$ cat src/rtl/ebus_pi_if.sv
// ebus_pi_if: EBUS PI bus between the PI controller (master) and a device responder (slave)
interface ebus_pi_if;
  logic        ebus_demand;
  logic [2:0]  ebus_func;
  logic [0:3]  ebus_cs;
  logic [1:7]  ebus_pi;
  logic [0:35] ebus_data;
  logic        ebus_drive;
  logic        ebus_xfer;
  modport master(output ebus_demand, ebus_func, ebus_cs, input ebus_pi, ebus_data, ebus_drive, ebus_xfer);
  modport slave(input ebus_demand, ebus_func, ebus_cs, output ebus_pi, ebus_data, ebus_drive, ebus_xfer);
endinterface

$ cat src/rtl/ebus_pi_responder.sv
// ebus_pi_responder: device-side EBUS PI agent (request, serve, vector); EBUS_PI_TIMEOUT_EN adds a stuck-demand timeout with tmo_err
module ebus_pi_responder #(
`ifdef EBUS_PI_TIMEOUT_EN
  parameter int unsigned TMO_CYC = 64,
`endif
  parameter int unsigned PHY_NO = 4,
  parameter logic [2:0] FUNC_SERVE = 3'b100,
  parameter logic [2:0] FUNC_VECTOR = 3'b101,
  parameter logic [0:35] VEC_WORD = 36'o000000_000040
) (
  input  logic       clk,
  input  logic       RESET,
  input  logic       dev_int,
  input  logic       cono_load,
  input  logic [2:0] pia_in,
  ebus_pi_if.slave   bus,
  output logic [2:0] pia,
  output logic       busy
`ifdef EBUS_PI_TIMEOUT_EN
  ,
  output logic       tmo_err
`endif
);
  typedef enum logic [2:0] {IDLE, REQ, SERVE, WAITSEL, VECTOR, ACKED} state_t;
  localparam logic [0:35] SERVE_WORD = 36'd1 << (35 - PHY_NO);
  state_t state;
  logic dev_q;
  logic serve_hit, vec_hit, pia_drop, go;
  assign serve_hit = bus.ebus_demand && bus.ebus_func == FUNC_SERVE && bus.ebus_cs[1:3] == pia;
  assign vec_hit = bus.ebus_demand && bus.ebus_func == FUNC_VECTOR && bus.ebus_cs == 4'(PHY_NO);
  assign pia_drop = cono_load && (pia_in == 3'd0 || pia_in != pia);
  assign go = dev_q && pia != 3'd0 && !pia_drop;
  assign bus.ebus_pi = (state inside {REQ, SERVE, WAITSEL} && pia != 3'd0) ? 7'b1000000 >> (pia - 3'd1) : 7'd0;
`ifdef EBUS_PI_TIMEOUT_EN
  state_t last;
  logic [6:0] cnt, cnt_nx;
  logic tmo_hit;
  assign cnt_nx = !(state inside {SERVE, WAITSEL, VECTOR}) ? 7'd0 : state != last ? 7'd1 : cnt + 7'd1;
  assign tmo_hit = cnt_nx == 7'(TMO_CYC) && !pia_drop;
`endif
  // Interrupt handshake FSM; data/drive/xfer/busy are registered alongside the state transition
  always_ff @(posedge clk) begin
    if (RESET) begin
      state <= IDLE;
      pia <= 3'd0;
      dev_q <= 1'b0;
      busy <= 1'b0;
      bus.ebus_data <= '0;
      bus.ebus_drive <= 1'b0;
      bus.ebus_xfer <= 1'b0;
`ifdef EBUS_PI_TIMEOUT_EN
      last <= IDLE;
      cnt <= 7'd0;
      tmo_err <= 1'b0;
`endif
    end else begin
      dev_q <= dev_int;
      if (cono_load) pia <= pia_in;
      bus.ebus_data <= '0;
      bus.ebus_drive <= 1'b0;
      bus.ebus_xfer <= 1'b0;
      case (state)
        IDLE: begin
          state <= go ? REQ : IDLE;
          busy <= go;
        end
        REQ: begin
          if (pia_drop || !dev_q) begin
            state <= IDLE;
            busy <= 1'b0;
          end else if (serve_hit) begin
            state <= SERVE;
            bus.ebus_drive <= 1'b1;
            bus.ebus_data <= SERVE_WORD;
          end
        end
        SERVE: begin
          if (pia_drop) begin
            state <= IDLE;
            busy <= 1'b0;
          end else if (bus.ebus_demand) begin
            bus.ebus_drive <= 1'b1;
            bus.ebus_data <= SERVE_WORD;
          end else state <= WAITSEL;
        end
        WAITSEL: begin
          if (vec_hit) begin
            state <= VECTOR;
            bus.ebus_drive <= 1'b1;
            bus.ebus_xfer <= 1'b1;
            bus.ebus_data <= VEC_WORD;
          end else if (serve_hit) begin
            state <= SERVE;
            bus.ebus_drive <= 1'b1;
            bus.ebus_data <= SERVE_WORD;
          end else if (!dev_q) begin
            state <= IDLE;
            busy <= 1'b0;
          end
        end
        VECTOR: begin
          if (bus.ebus_demand) begin
            bus.ebus_drive <= 1'b1;
            bus.ebus_xfer <= 1'b1;
            bus.ebus_data <= VEC_WORD;
          end else state <= ACKED;
        end
        default: begin
          state <= IDLE;
          busy <= 1'b0;
        end
      endcase
`ifdef EBUS_PI_TIMEOUT_EN
      last <= state;
      cnt <= cnt_nx;
      if (cono_load) tmo_err <= 1'b0;
      if (tmo_hit) begin
        state <= REQ;
        busy <= 1'b1;
        bus.ebus_data <= '0;
        bus.ebus_drive <= 1'b0;
        bus.ebus_xfer <= 1'b0;
        tmo_err <= 1'b1;
      end
`endif
    end
  end
endmodule

$ cat src/flat_wrapper.sv
// flat-port wrapper written by rule: the top's interface ports become plain ports
module ebus_pi_responder_flat 
#(

  parameter int unsigned PHY_NO = 4,
  parameter logic [2:0] FUNC_SERVE = 3'b100,
  parameter logic [2:0] FUNC_VECTOR = 3'b101,
  parameter logic [0:35] VEC_WORD = 36'o000000_000040
)
  (clk, RESET, dev_int, cono_load, pia_in, pia, busy, bus_ebus_demand, bus_ebus_func, bus_ebus_cs, bus_ebus_pi, bus_ebus_data, bus_ebus_drive, bus_ebus_xfer);
  ebus_pi_if bus_i ();
  input  logic clk;
  input  logic RESET;
  input  logic dev_int;
  input  logic cono_load;
  input  logic [2:0] pia_in;
  output logic [2:0] pia;
  output logic busy;
  input wire logic [$bits(bus_i.ebus_demand)-1:0] bus_ebus_demand;
  input wire logic [$bits(bus_i.ebus_func)-1:0] bus_ebus_func;
  input wire logic [$bits(bus_i.ebus_cs)-1:0] bus_ebus_cs;
  output wire logic [$bits(bus_i.ebus_pi)-1:0] bus_ebus_pi;
  output wire logic [$bits(bus_i.ebus_data)-1:0] bus_ebus_data;
  output wire logic [$bits(bus_i.ebus_drive)-1:0] bus_ebus_drive;
  output wire logic [$bits(bus_i.ebus_xfer)-1:0] bus_ebus_xfer;
  assign bus_i.ebus_demand = bus_ebus_demand;
  assign bus_i.ebus_func = bus_ebus_func;
  assign bus_i.ebus_cs = bus_ebus_cs;
  assign bus_ebus_pi = bus_i.ebus_pi;
  assign bus_ebus_data = bus_i.ebus_data;
  assign bus_ebus_drive = bus_i.ebus_drive;
  assign bus_ebus_xfer = bus_i.ebus_xfer;
  ebus_pi_responder #(.PHY_NO(PHY_NO), .FUNC_SERVE(FUNC_SERVE), .FUNC_VECTOR(FUNC_VECTOR), .VEC_WORD(VEC_WORD)) u_core (.clk(clk), .RESET(RESET), .dev_int(dev_int), .cono_load(cono_load), .pia_in(pia_in), .bus(bus_i), .pia(pia), .busy(busy));
endmodule
$ cat config.mk
export PLATFORM = ihp-sg13g2
export DESIGN_NAME = ebus_pi_responder_flat
export DESIGN_NICKNAME = d
export VERILOG_FILES = /design/src/rtl/ebus_pi_if.sv /design/src/rtl/ebus_pi_responder.sv /design/src/flat_wrapper.sv
export SDC_FILE = /design/constraint.sdc
export NUM_CORES = 1
export LEC_CHECK = 0
export BUFFER_PORTS_ARGS = -buffer_cell sg13g2_buf_2
export CAP_MARGIN = 20
export CORE_MARGIN = 17
export CORE_UTILIZATION = 42
export DETAILED_ROUTE_END_ITERATION = 8
export GPL_ROUTABILITY_DRIVEN = 0
export HOLD_SLACK_MARGIN = 0.1
export PLACE_DENSITY = 0.78
export SLEW_MARGIN = 20
export SYNTH_ARGS = -nofsm -noshare
export SYNTH_HDL_FRONTEND = slang
export SYNTH_SLANG_ARGS = --single-unit
$ cat constraint.sdc
create_clock -name clk -period 1.3 [get_ports clk]
set_clock_uncertainty 0.15 [all_clocks]
set_input_delay 0.065 -clock clk [delete_from_list [all_inputs] [get_ports clk]]
set_output_delay 0.065 -clock clk [all_outputs]
set_load 0.02 [all_outputs]
==> flow_summary.toml, run 1 <==
[final_layout]
final_layout_size_suffix_gt1_frac = 0.273
diodes = 0
nets = 221
fin_util = 0.624
final_cell_count_no_fill = 205
syn_to_final_growth_pct = 35.6

[floorplan]
die_y_um = 99.5
initial_utilization = 0.460
die_w_um = 99.5
dieArea_um2 = 9900
pin_count = 64
core_um2 = 3920
num_tap_cells = 0
rows = 16

[sta]
setup_viol = 0
grt_setup_unrepaired = "yes"
min_period_ns = 1.30
tightest_slew_ns = 0.263
slew_headroom = 0.895
drv_fanout = 0
maxSlewViolCount = 0
hold_violations = 0
worst_slack_ns = 0.000414
finalCritPeriodShare = 1.00
fmax_ghz = 0.769

[job]
maxCapViolCount = 0

[cts]
cts_buffers = 3
clk_path_buf_depth = 2
clkTransAtPathRegs_ns = 0.08
root_buffer = "buf_2"
h-tree-depth = 1
cts.sinks = 12
cts_tree = "done"
worstSkewPairLatency_ns = 0.17

[power_and_ir_drop]
leakagePower_nw = 106
peakVddDrop_mv = 6.27
power_density_nw_per_um2 = 330
power_w = 0.000806

[synthesis]
ys_types = 32
synthTopCellsByCount = "buf_1, a21oi_1, dfrbpq_1, nand2b_1, nand2_1"
ys.flop_type = "dfrbpq_1"
synth.area.top_cells = "dfrbpq_1, buf_1, a21oi_1"
synth_compound_area_frac = 0.136
yosys.area_share.simple = 0.269
syn_area_um2 = 1800
yosysTopAreaCell = "dfrbpq_1"
synth_xor_area_frac = 0.0483
synthMuxAreaShare = 0
ys_seq_area_frac = 0.326
synth_top_area_share = 0.326
avgSynthCellArea_um2 = 12.8
ys_ff_latch = 12
yosysWarningCount = 1
synth_comb_area_leader = "simple AND/OR/NAND/NOR gates"
synth.most_common_cell = "buf_1"
syn_inst = 141

[global_route]
grt_max_degree = 9
grt_usage = 0.0630
grt_pass1_wl_mm = 6.79
grt_pass1_vias = 1117
antenna_found_initial = 0
overflow = 0

[routing]
avgViaCountPerCell = 5.09
drt_iter0_drc = 113
ant_nets = 0
vias = 1043
routedWlPerCell_um = 21.7
routed_wirelength_mm = 4.44
firstDrtPassIters = 4
drcViolationCount = 0

[critical_path]
worstPathArrival_ns = 1.18
worstSetupPathType = "flop to flop"
cp-start-kind = "flop"
cp-startpoint = "u_core.pia[2]"
slowest_stage = "dfrbpq_2"
crit_path_max_fanout = 6
rrSetupSlack_ns = 0.0004
crit_end = "u_core.state[0]"
crit-reg2reg-launch = "u_core.pia[2]"
endpoint_kind = "flop"
critPathMaxStageDelay_ns = 0.24
r2r_end = "u_core.state[0]"
cp.required_ns = 1.18
crit_chain = "or3_2 -> nand4_1 -> and2_2 -> o21ai_1 -> nand2_1 -> a221oi_1"
r2r_cells = 6

[status]
status = "completed"

[worst_hold_path]
hold_depth = 5
hold_class = "input pin to flop"

[placed_design]
dp_cells = 183
io_buffers = 29
dp_hpwl_mm = 3.37
post-place-ws_ns = 0.0286
## area by class of cell
class / count / area, µm²
clock buffer: 4 / 34.5
fill: 210 / 1480
inverter: 5 / 29.0
multi-input combinational: 81 / 867
sequential: 12 / 597
tie: 46 / 334
timing repair buffer: 57 / 582
## registers in the layout (all words and copies together), names as in the netlist
signal / cells
u_core.pia: 3
u_core.state: 3
u_core.bus.ebus_data: 2
u_core.bus.ebus_drive: 1
u_core.bus.ebus_xfer: 1
u_core.busy: 1
u_core.dev_q: 1
## layer usage
metal / routed length (µm) / track usage / vias up
Metal5: 0 / 0 / -
Metal4: 154 / 0.00751 / 0
Metal3: 2160 / 0.103 / 29
Metal2: 2130 / 0.148 / 485
Metal1: - / - / 529
## through the flow
step | hold slack, ns | instance area, µm² | TNS, ns
5_1_grt | 0.117 | 2440 | -0.255
2_1_floorplan | -0.0249 | 2130 | 0
4_1_cts | 0.107 | 2340 | 0
3_5_place_dp | 0.0653 | 2110 | 0
6_report | 0.118 | 2440 | 0
3_3_place_gp | 0.0650 | 2110 | 0
## worst min path at each step
stage	slack [ns]	end	startpoint
6_report	0.12	u_core.bus.ebus_xfer	bus_ebus_demand
5_1_grt	0.12	u_core.bus.ebus_xfer	bus_ebus_cs[1]
4_1_cts	0.11	u_core.bus.ebus_xfer	bus_ebus_demand
3_5_place_dp	0.07	u_core.state[2]	RESET
3_3_place_gp	0.06	u_core.state[2]	RESET
2_1_floorplan	-0.02	u_core.bus.ebus_xfer	RESET
## cell families after synthesis
kind of cell | after synthesis
and+or+nand+nor | 51
buffers and inverters | 46
AOI/OAI and AO/OA | 24
DFF | 12
xor gates and xnor gates | 6
other | 2
## repair_timing
item | 4_1_cts | 5_1_grt
setup buffers | 0 | 6
pin swaps | 0 | 13
setup endpoints to repair | 1 | 9
endpoints found under the hold margin | 12 | 0
gates resized for setup | 1 | 14
hold buffers | 12 | 0
## worst max-delay path: cells and delay by family (launching register included)
kind,cells,cell delay [ns]
AO/OA/AOI/OAI,2,0.25
flip-flops,1,0.24
AND/OR/NAND/NOR,4,0.52
## where the power goes
group / internal (W) / total [W] / switching, W
Clock: 0.0000549 / 0.000135 / 0.0000798
Sequential: 0.000504 / 0.000510 / 0.00000621
Combinational: 0.0000633 / 0.000161 / 0.0000981
## cell usage in the layout, fill, tap and decap left out, drive strengths merged, types with 2 or more instances in the layout
cell / n
xor2: 3
inv: 5
tielo: 34
o21ai: 5
or2: 3
dlygate4sd3: 12
nor2b: 4
nor4: 4
buf: 49
tiehi: 12
nand3b: 2
nand3: 3
xnor2: 3
a221oi: 3
nor2: 7
nor3: 6
nand2: 8
dfrbpq: 12
nand2b: 10
a21oi: 14
Note: power is estimated with default switching activity, not from simulation.
==> run 2: changes to the inputs <==
--- a/config.mk
+++ b/config.mk
@@ -5,7 +5,7 @@
 export SDC_FILE = /design/constraint.sdc
 export NUM_CORES = 1
 export LEC_CHECK = 0
-export BUFFER_PORTS_ARGS = -buffer_cell sg13g2_buf_2
+export BUFFER_PORTS_ARGS = -buffer_cell sg13g2_buf_4
 export CAP_MARGIN = 20
 export CORE_MARGIN = 17
 export CORE_UTILIZATION = 42
==> flow_summary.toml, run 2 (synthesis gave the netlist of run 1 again) <==
[cts]
cts.sinks = 12
clk_path_buf_depth = 2
clkTransAtPathRegs_ns = 0.07
root_buffer = "buf_2"
h-tree-depth = 1
worstSkewPairLatency_ns = 0.17
cts_tree = "done"
cts_buffers = 3

[critical_path]
cp.required_ns = 1.19
slowest_stage = "dfrbpq_2"
worstPathArrival_ns = 1.17
crit_path_max_fanout = 6
r2r_cells = 6
r2r_end = "u_core.state[0]"
worstSetupPathType = "flop to flop"
crit-reg2reg-launch = "u_core.pia[2]"
cp-start-kind = "flop"
rrSetupSlack_ns = 0.02
critPathMaxStageDelay_ns = 0.22
endpoint_kind = "flop"
crit_chain = "xnor2_1 -> nand4_1 -> and2_2 -> o21ai_1 -> nand2_1 -> a221oi_1"

[power_and_ir_drop]
power_w = 0.000808
peakVddDrop_mv = 2.99
power_density_nw_per_um2 = 314
leakagePower_nw = 101

[floorplan]
die_y_um = 99.5
core_um2 = 3920
pin_count = 64
dieArea_um2 = 9900
initial_utilization = 0.460
rows = 16
num_tap_cells = 0
die_w_um = 99.5

[placed_design]
dp_hpwl_mm = 3.60
dpl_cell_area_um2 = 2260
post-place-ws_ns = 0.0162
dp_cells = 183
io_buffers = 29

[sta]
whs_ns = 0.0731
min_period_ns = 1.28
worst_slack_ns = 0.0177
finalCritPeriodShare = 0.986
slew_headroom = 0.915
hold_violations = 0
maxSlewViolCount = 0
setup_viol = 0
tightest_slew_ns = 0.214
grt_setup_unrepaired = "yes"
fmax_ghz = 0.780
drv_fanout = 0

[final_layout]
reg_top3 = "u_core.pia: 3 flops, u_core.state: 3 flops, u_core.bus.ebus_data: 2 flops"
mostFrequentLayoutCell = "tielo"
final_layout_size_suffix_gt1_frac = 0.281
nets = 219
layout_common_cells = "tielo, buf_4, buf_1, tiehi, nand2b_1"
syn_to_final_growth_pct = 42.7
final_cell_count_no_fill = 203
fin_area_um2 = 2570
diodes = 0

[worst_hold_path]
hold_class = "input pin to flop"
min_from = "bus_ebus_demand"
min_to = "u_core.bus.ebus_xfer"
hold_depth = 5

[routing]
routedWlPerCell_um = 21.5
ant_nets = 0
avgViaCountPerCell = 5.00
drt_iter0_drc = 131
vias = 1014
drcViolationCount = 0
firstDrtPassIters = 4
routed_wirelength_mm = 4.37

[global_route]
grt_usage = 0.0593
antenna_found_initial = 0
overflow = 0
grt_max_degree = 8
grt_pass1_wl_mm = 6.48
grt_pass1_vias = 1024

[job]
maxCapViolCount = 0

[status]
status = "completed"
## run 2: worst max path at each step
| stage | start | end | slack (ns) |
|---|---|---|---|
| floorplan | u_core.pia[0] | u_core.state[0] | 0.003 |
| global placement | u_core.pia[1] | u_core.busy | 0.08 |
| finish | u_core.pia[2] | u_core.state[0] | 0.02 |
| CTS | u_core.pia[0] | u_core.state[1] | 0.01 |
| detailed placement | u_core.pia[2] | u_core.state[1] | 0.02 |
| global route | u_core.pia[0] | u_core.state[0] | -0.12 |
## run 2: routing by layer
layer   routed length, µm  track usage  up-vias  part of all wire
Metal3               2170        0.104       38              0.50
Metal4                229            0        0             0.052
Metal5                  0            0        -                 0
Metal2               1970        0.137      456              0.45
Metal1                  -            -      520                 -
## run 2: final cells by class
type                    instances  area (µm²)
fillers                       202        1350
multi-input cells              81         880
repair buffers                 55         700
flip-flops and latches         12         595
tie cells                      46         334
clock buffers                   4        34.5
inverters                       5        27.2
## run 2: report_power, final
| part | internal (W) | switching [W] |
|---|---|---|
| registers | 0.000504 | 0.00000530 |
| clock network | 0.0000548 | 0.0000763 |
| logic | 0.0000691 | 0.0000983 |
## run 2: timing repair
item | CTS | global route
hold buffers | 8 | 1
hold endpoints to repair | 11 | 3
setup buffers | 0 | 7
pin swaps | 0 | 15
endpoints found under the setup margin | 2 | 8
resized for setup | 1 | 14
## run 2: worst max-delay path, delay by kind of cell, from the launching register on
family          cells  cell delay [ns]
xor+xnor            1             0.10
simple gates        3             0.44
flops               1             0.22
compound gates      2             0.23
## run 2: through the flow
stage | TNS (ns) | utilization
2_1_floorplan | 0 | -
3_3_place_gp | 0 | 0.578
3_5_place_dp | 0 | 0.578
4_1_cts | 0 | 0.620
5_1_grt | -0.298 | 0.656
6_report | 0 | 0.656
==> run 3: changes to the inputs <==
--- a/config.mk
+++ b/config.mk
@@ -7,12 +7,14 @@
 export LEC_CHECK = 0
 export BUFFER_PORTS_ARGS = -buffer_cell sg13g2_buf_4
 export CAP_MARGIN = 20
+export CELL_PAD_IN_SITES_DETAIL_PLACEMENT = 1
+export CELL_PAD_IN_SITES_GLOBAL_PLACEMENT = 1
 export CORE_MARGIN = 17
-export CORE_UTILIZATION = 42
+export CORE_UTILIZATION = 29
 export DETAILED_ROUTE_END_ITERATION = 8
 export GPL_ROUTABILITY_DRIVEN = 0
 export HOLD_SLACK_MARGIN = 0.1
-export PLACE_DENSITY = 0.78
+export PLACE_DENSITY_LB_ADDON = 0.1
 export SLEW_MARGIN = 20
 export SYNTH_ARGS = -nofsm -noshare
 export SYNTH_HDL_FRONTEND = slang
==> flow_summary.toml, run 3 (synthesis gave the netlist of run 1 again) <==
[routing]
firstDrtPassIters = 4
routed_wirelength_mm = 4.76
drt_iter0_drc = 41
drcViolationCount = 0
avgViaCountPerCell = 4.87
vias = 1012
routedWlPerCell_um = 22.9
ant_nets = 0

[final_layout]
nets = 224
layout_common_cells = "tielo, buf_4, buf_1, dlygate4sd3_1, tiehi"
mostFrequentLayoutCell = "tielo"
final_layout_size_suffix_gt1_frac = 0.260
reg_top3 = "u_core.pia: 3 flops, u_core.state: 3 flops, u_core.bus.ebus_data: 2 flops"
n_fill_cell = 450
final_cell_count_no_fill = 208
diodes = 0
fin_util = 0.446
syn_to_final_growth_pct = 46.5

[cts]
worstSkewPairLatency_ns = 0.18
h-tree-depth = 1
cts_buffers = 3
clkTransAtPathRegs_ns = 0.05
root_buffer = "buf_4"
clk_path_buf_depth = 2
cts.sinks = 12
cts_tree = "done"

[sta]
slew_headroom = 0.917
hold_violations = 0
finalCritPeriodShare = 0.981
fmax_ghz = 0.784
tightest_slew_ns = 0.207
whs_ns = 0.0814
min_period_ns = 1.28
grt_setup_unrepaired = "yes"
setup_viol = 0
maxSlewViolCount = 0
drv_fanout = 0
setup_tns_ns = 0

[critical_path]
worstSetupPathType = "flop to flop"
slowest_stage = "dfrbpq_2"
cp.required_ns = 1.19
endpoint_kind = "flop"
critPathBufInv = 0
crit_chain = "xnor2_1 -> nand4_1 -> and2_2 -> o21ai_1 -> nand2_1 -> a221oi_1"
critPathMaxStageDelay_ns = 0.23
crit-reg2reg-launch = "u_core.pia[2]"
cp-startpoint = "u_core.pia[2]"
cp-start-kind = "flop"
crit_path_max_fanout = 6
crit_family = "simple AND/OR/NAND/NOR gates"
rrSetupSlack_ns = 0.02
worstPathArrival_ns = 1.16

[floorplan]
num_tap_cells = 0
initial_utilization = 0.305
core_um2 = 5910
die_y_um = 113
die_w_um = 113
pin_count = 64
dieArea_um2 = 12700
rows = 20

[global_route]
grt_max_degree = 8
grt_usage = 0.0519
antenna_found_initial = 0
overflow = 0
grt_pass1_vias = 1142
grt_pass1_wl_mm = 7.36

[worst_hold_path]
min_from = "bus_ebus_cs[3]"
hold_class = "input pin to flop"

[power_and_ir_drop]
comb_power_share = 0.201
clkPwrFrac = 0.208
p_int_w = 0.000676
power_density_nw_per_um2 = 329
swShare = 0.221
leakagePower_nw = 199
p_sw_w = 0.000192
peakVddDrop_mv = 1.73
seqPwrFrac = 0.591

[placed_design]
io_buffers = 29
dp_cells = 185
dp_hpwl_mm = 3.88

[status]
status = "completed"

[job]
maxCapViolCount = 0
==> run 3: cell count changes in the layout (fill, tap and decap cells not counted), sizes merged <==
cell,delta
dlygate4sd3,+3
buf,+2
==> run 3: power by group through the flow <==
stage	registers (W)	clock network, W	logic (W)
6_report	0.000513	0.000181	0.000174
5_1_grt	0.000513	0.000204	0.000190
4_1_cts	0.000513	0.000187	0.000160
3_5_place_dp	0.000520	0	0.000136
3_3_place_gp	0.000520	0	0.000135
2_1_floorplan	0.000520	0	0.000120
==> run 3: final cells by class <==
class	count	area, µm²	area share
clock buffers	4	50.8	0.0192
inverters	5	27.2	0.0103
multi-input cells	81	864	0.327
flip-flops and latches	12	593	0.225
tie cells	46	334	0.126
repair buffers	60	771	0.292
==> run 3: path summary, 6_finish.rpt <==
kind                          end  cells past startpoint
max               u_core.state[0]                      6
min          u_core.bus.ebus_xfer                      5
max reg2reg       u_core.state[0]                      6
min reg2reg           u_core.busy                      2
==> run 3: stage by stage <==
| stage | area [µm²] | setup WS [ns] | total power (W) |
|---|---|---|---|
| after global routing | 2640 | -0.0513 | 0.000907 |
| final | 2640 | 0.0248 | 0.000868 |
| after floorplan | 2130 | 0.00336 | 0.000640 |
| after detailed placement | 2280 | 0.0201 | 0.000656 |
| after global placement | 2280 | 0.0587 | 0.000655 |
| after CTS | 2540 | 0.00774 | 0.000860 |
==> run 3: repair_timing <==
item,4_1_cts,5_1_grt
pin swaps,2,14
endpoints found under the setup margin,2,12
hold endpoints to repair,12,0
hold buffers,12,0
resized for setup,3,8
setup buffers,0,7
==> run 3: per-layer routing <==
| metal | GRT usage | wire (µm) | vias to the layer above | share of wire |
|---|---|---|---|---|
| Metal5 | 0 | 0 | - | 0 |
| Metal4 | 0 | 76 | 0 | 0.016 |
| Metal3 | 0.0924 | 2360 | 18 | 0.50 |
| Metal1 | - | - | 533 | - |
| Metal2 | 0.118 | 2330 | 461 | 0.49 |
==> run 3: worst min-delay path: cells and delay by family <==
family	cells	cell delay, ns
AOI/OAI and AO/OA	1	0.08
buffers and inverters	1	0.06
and+or+nand+nor	3	0.16
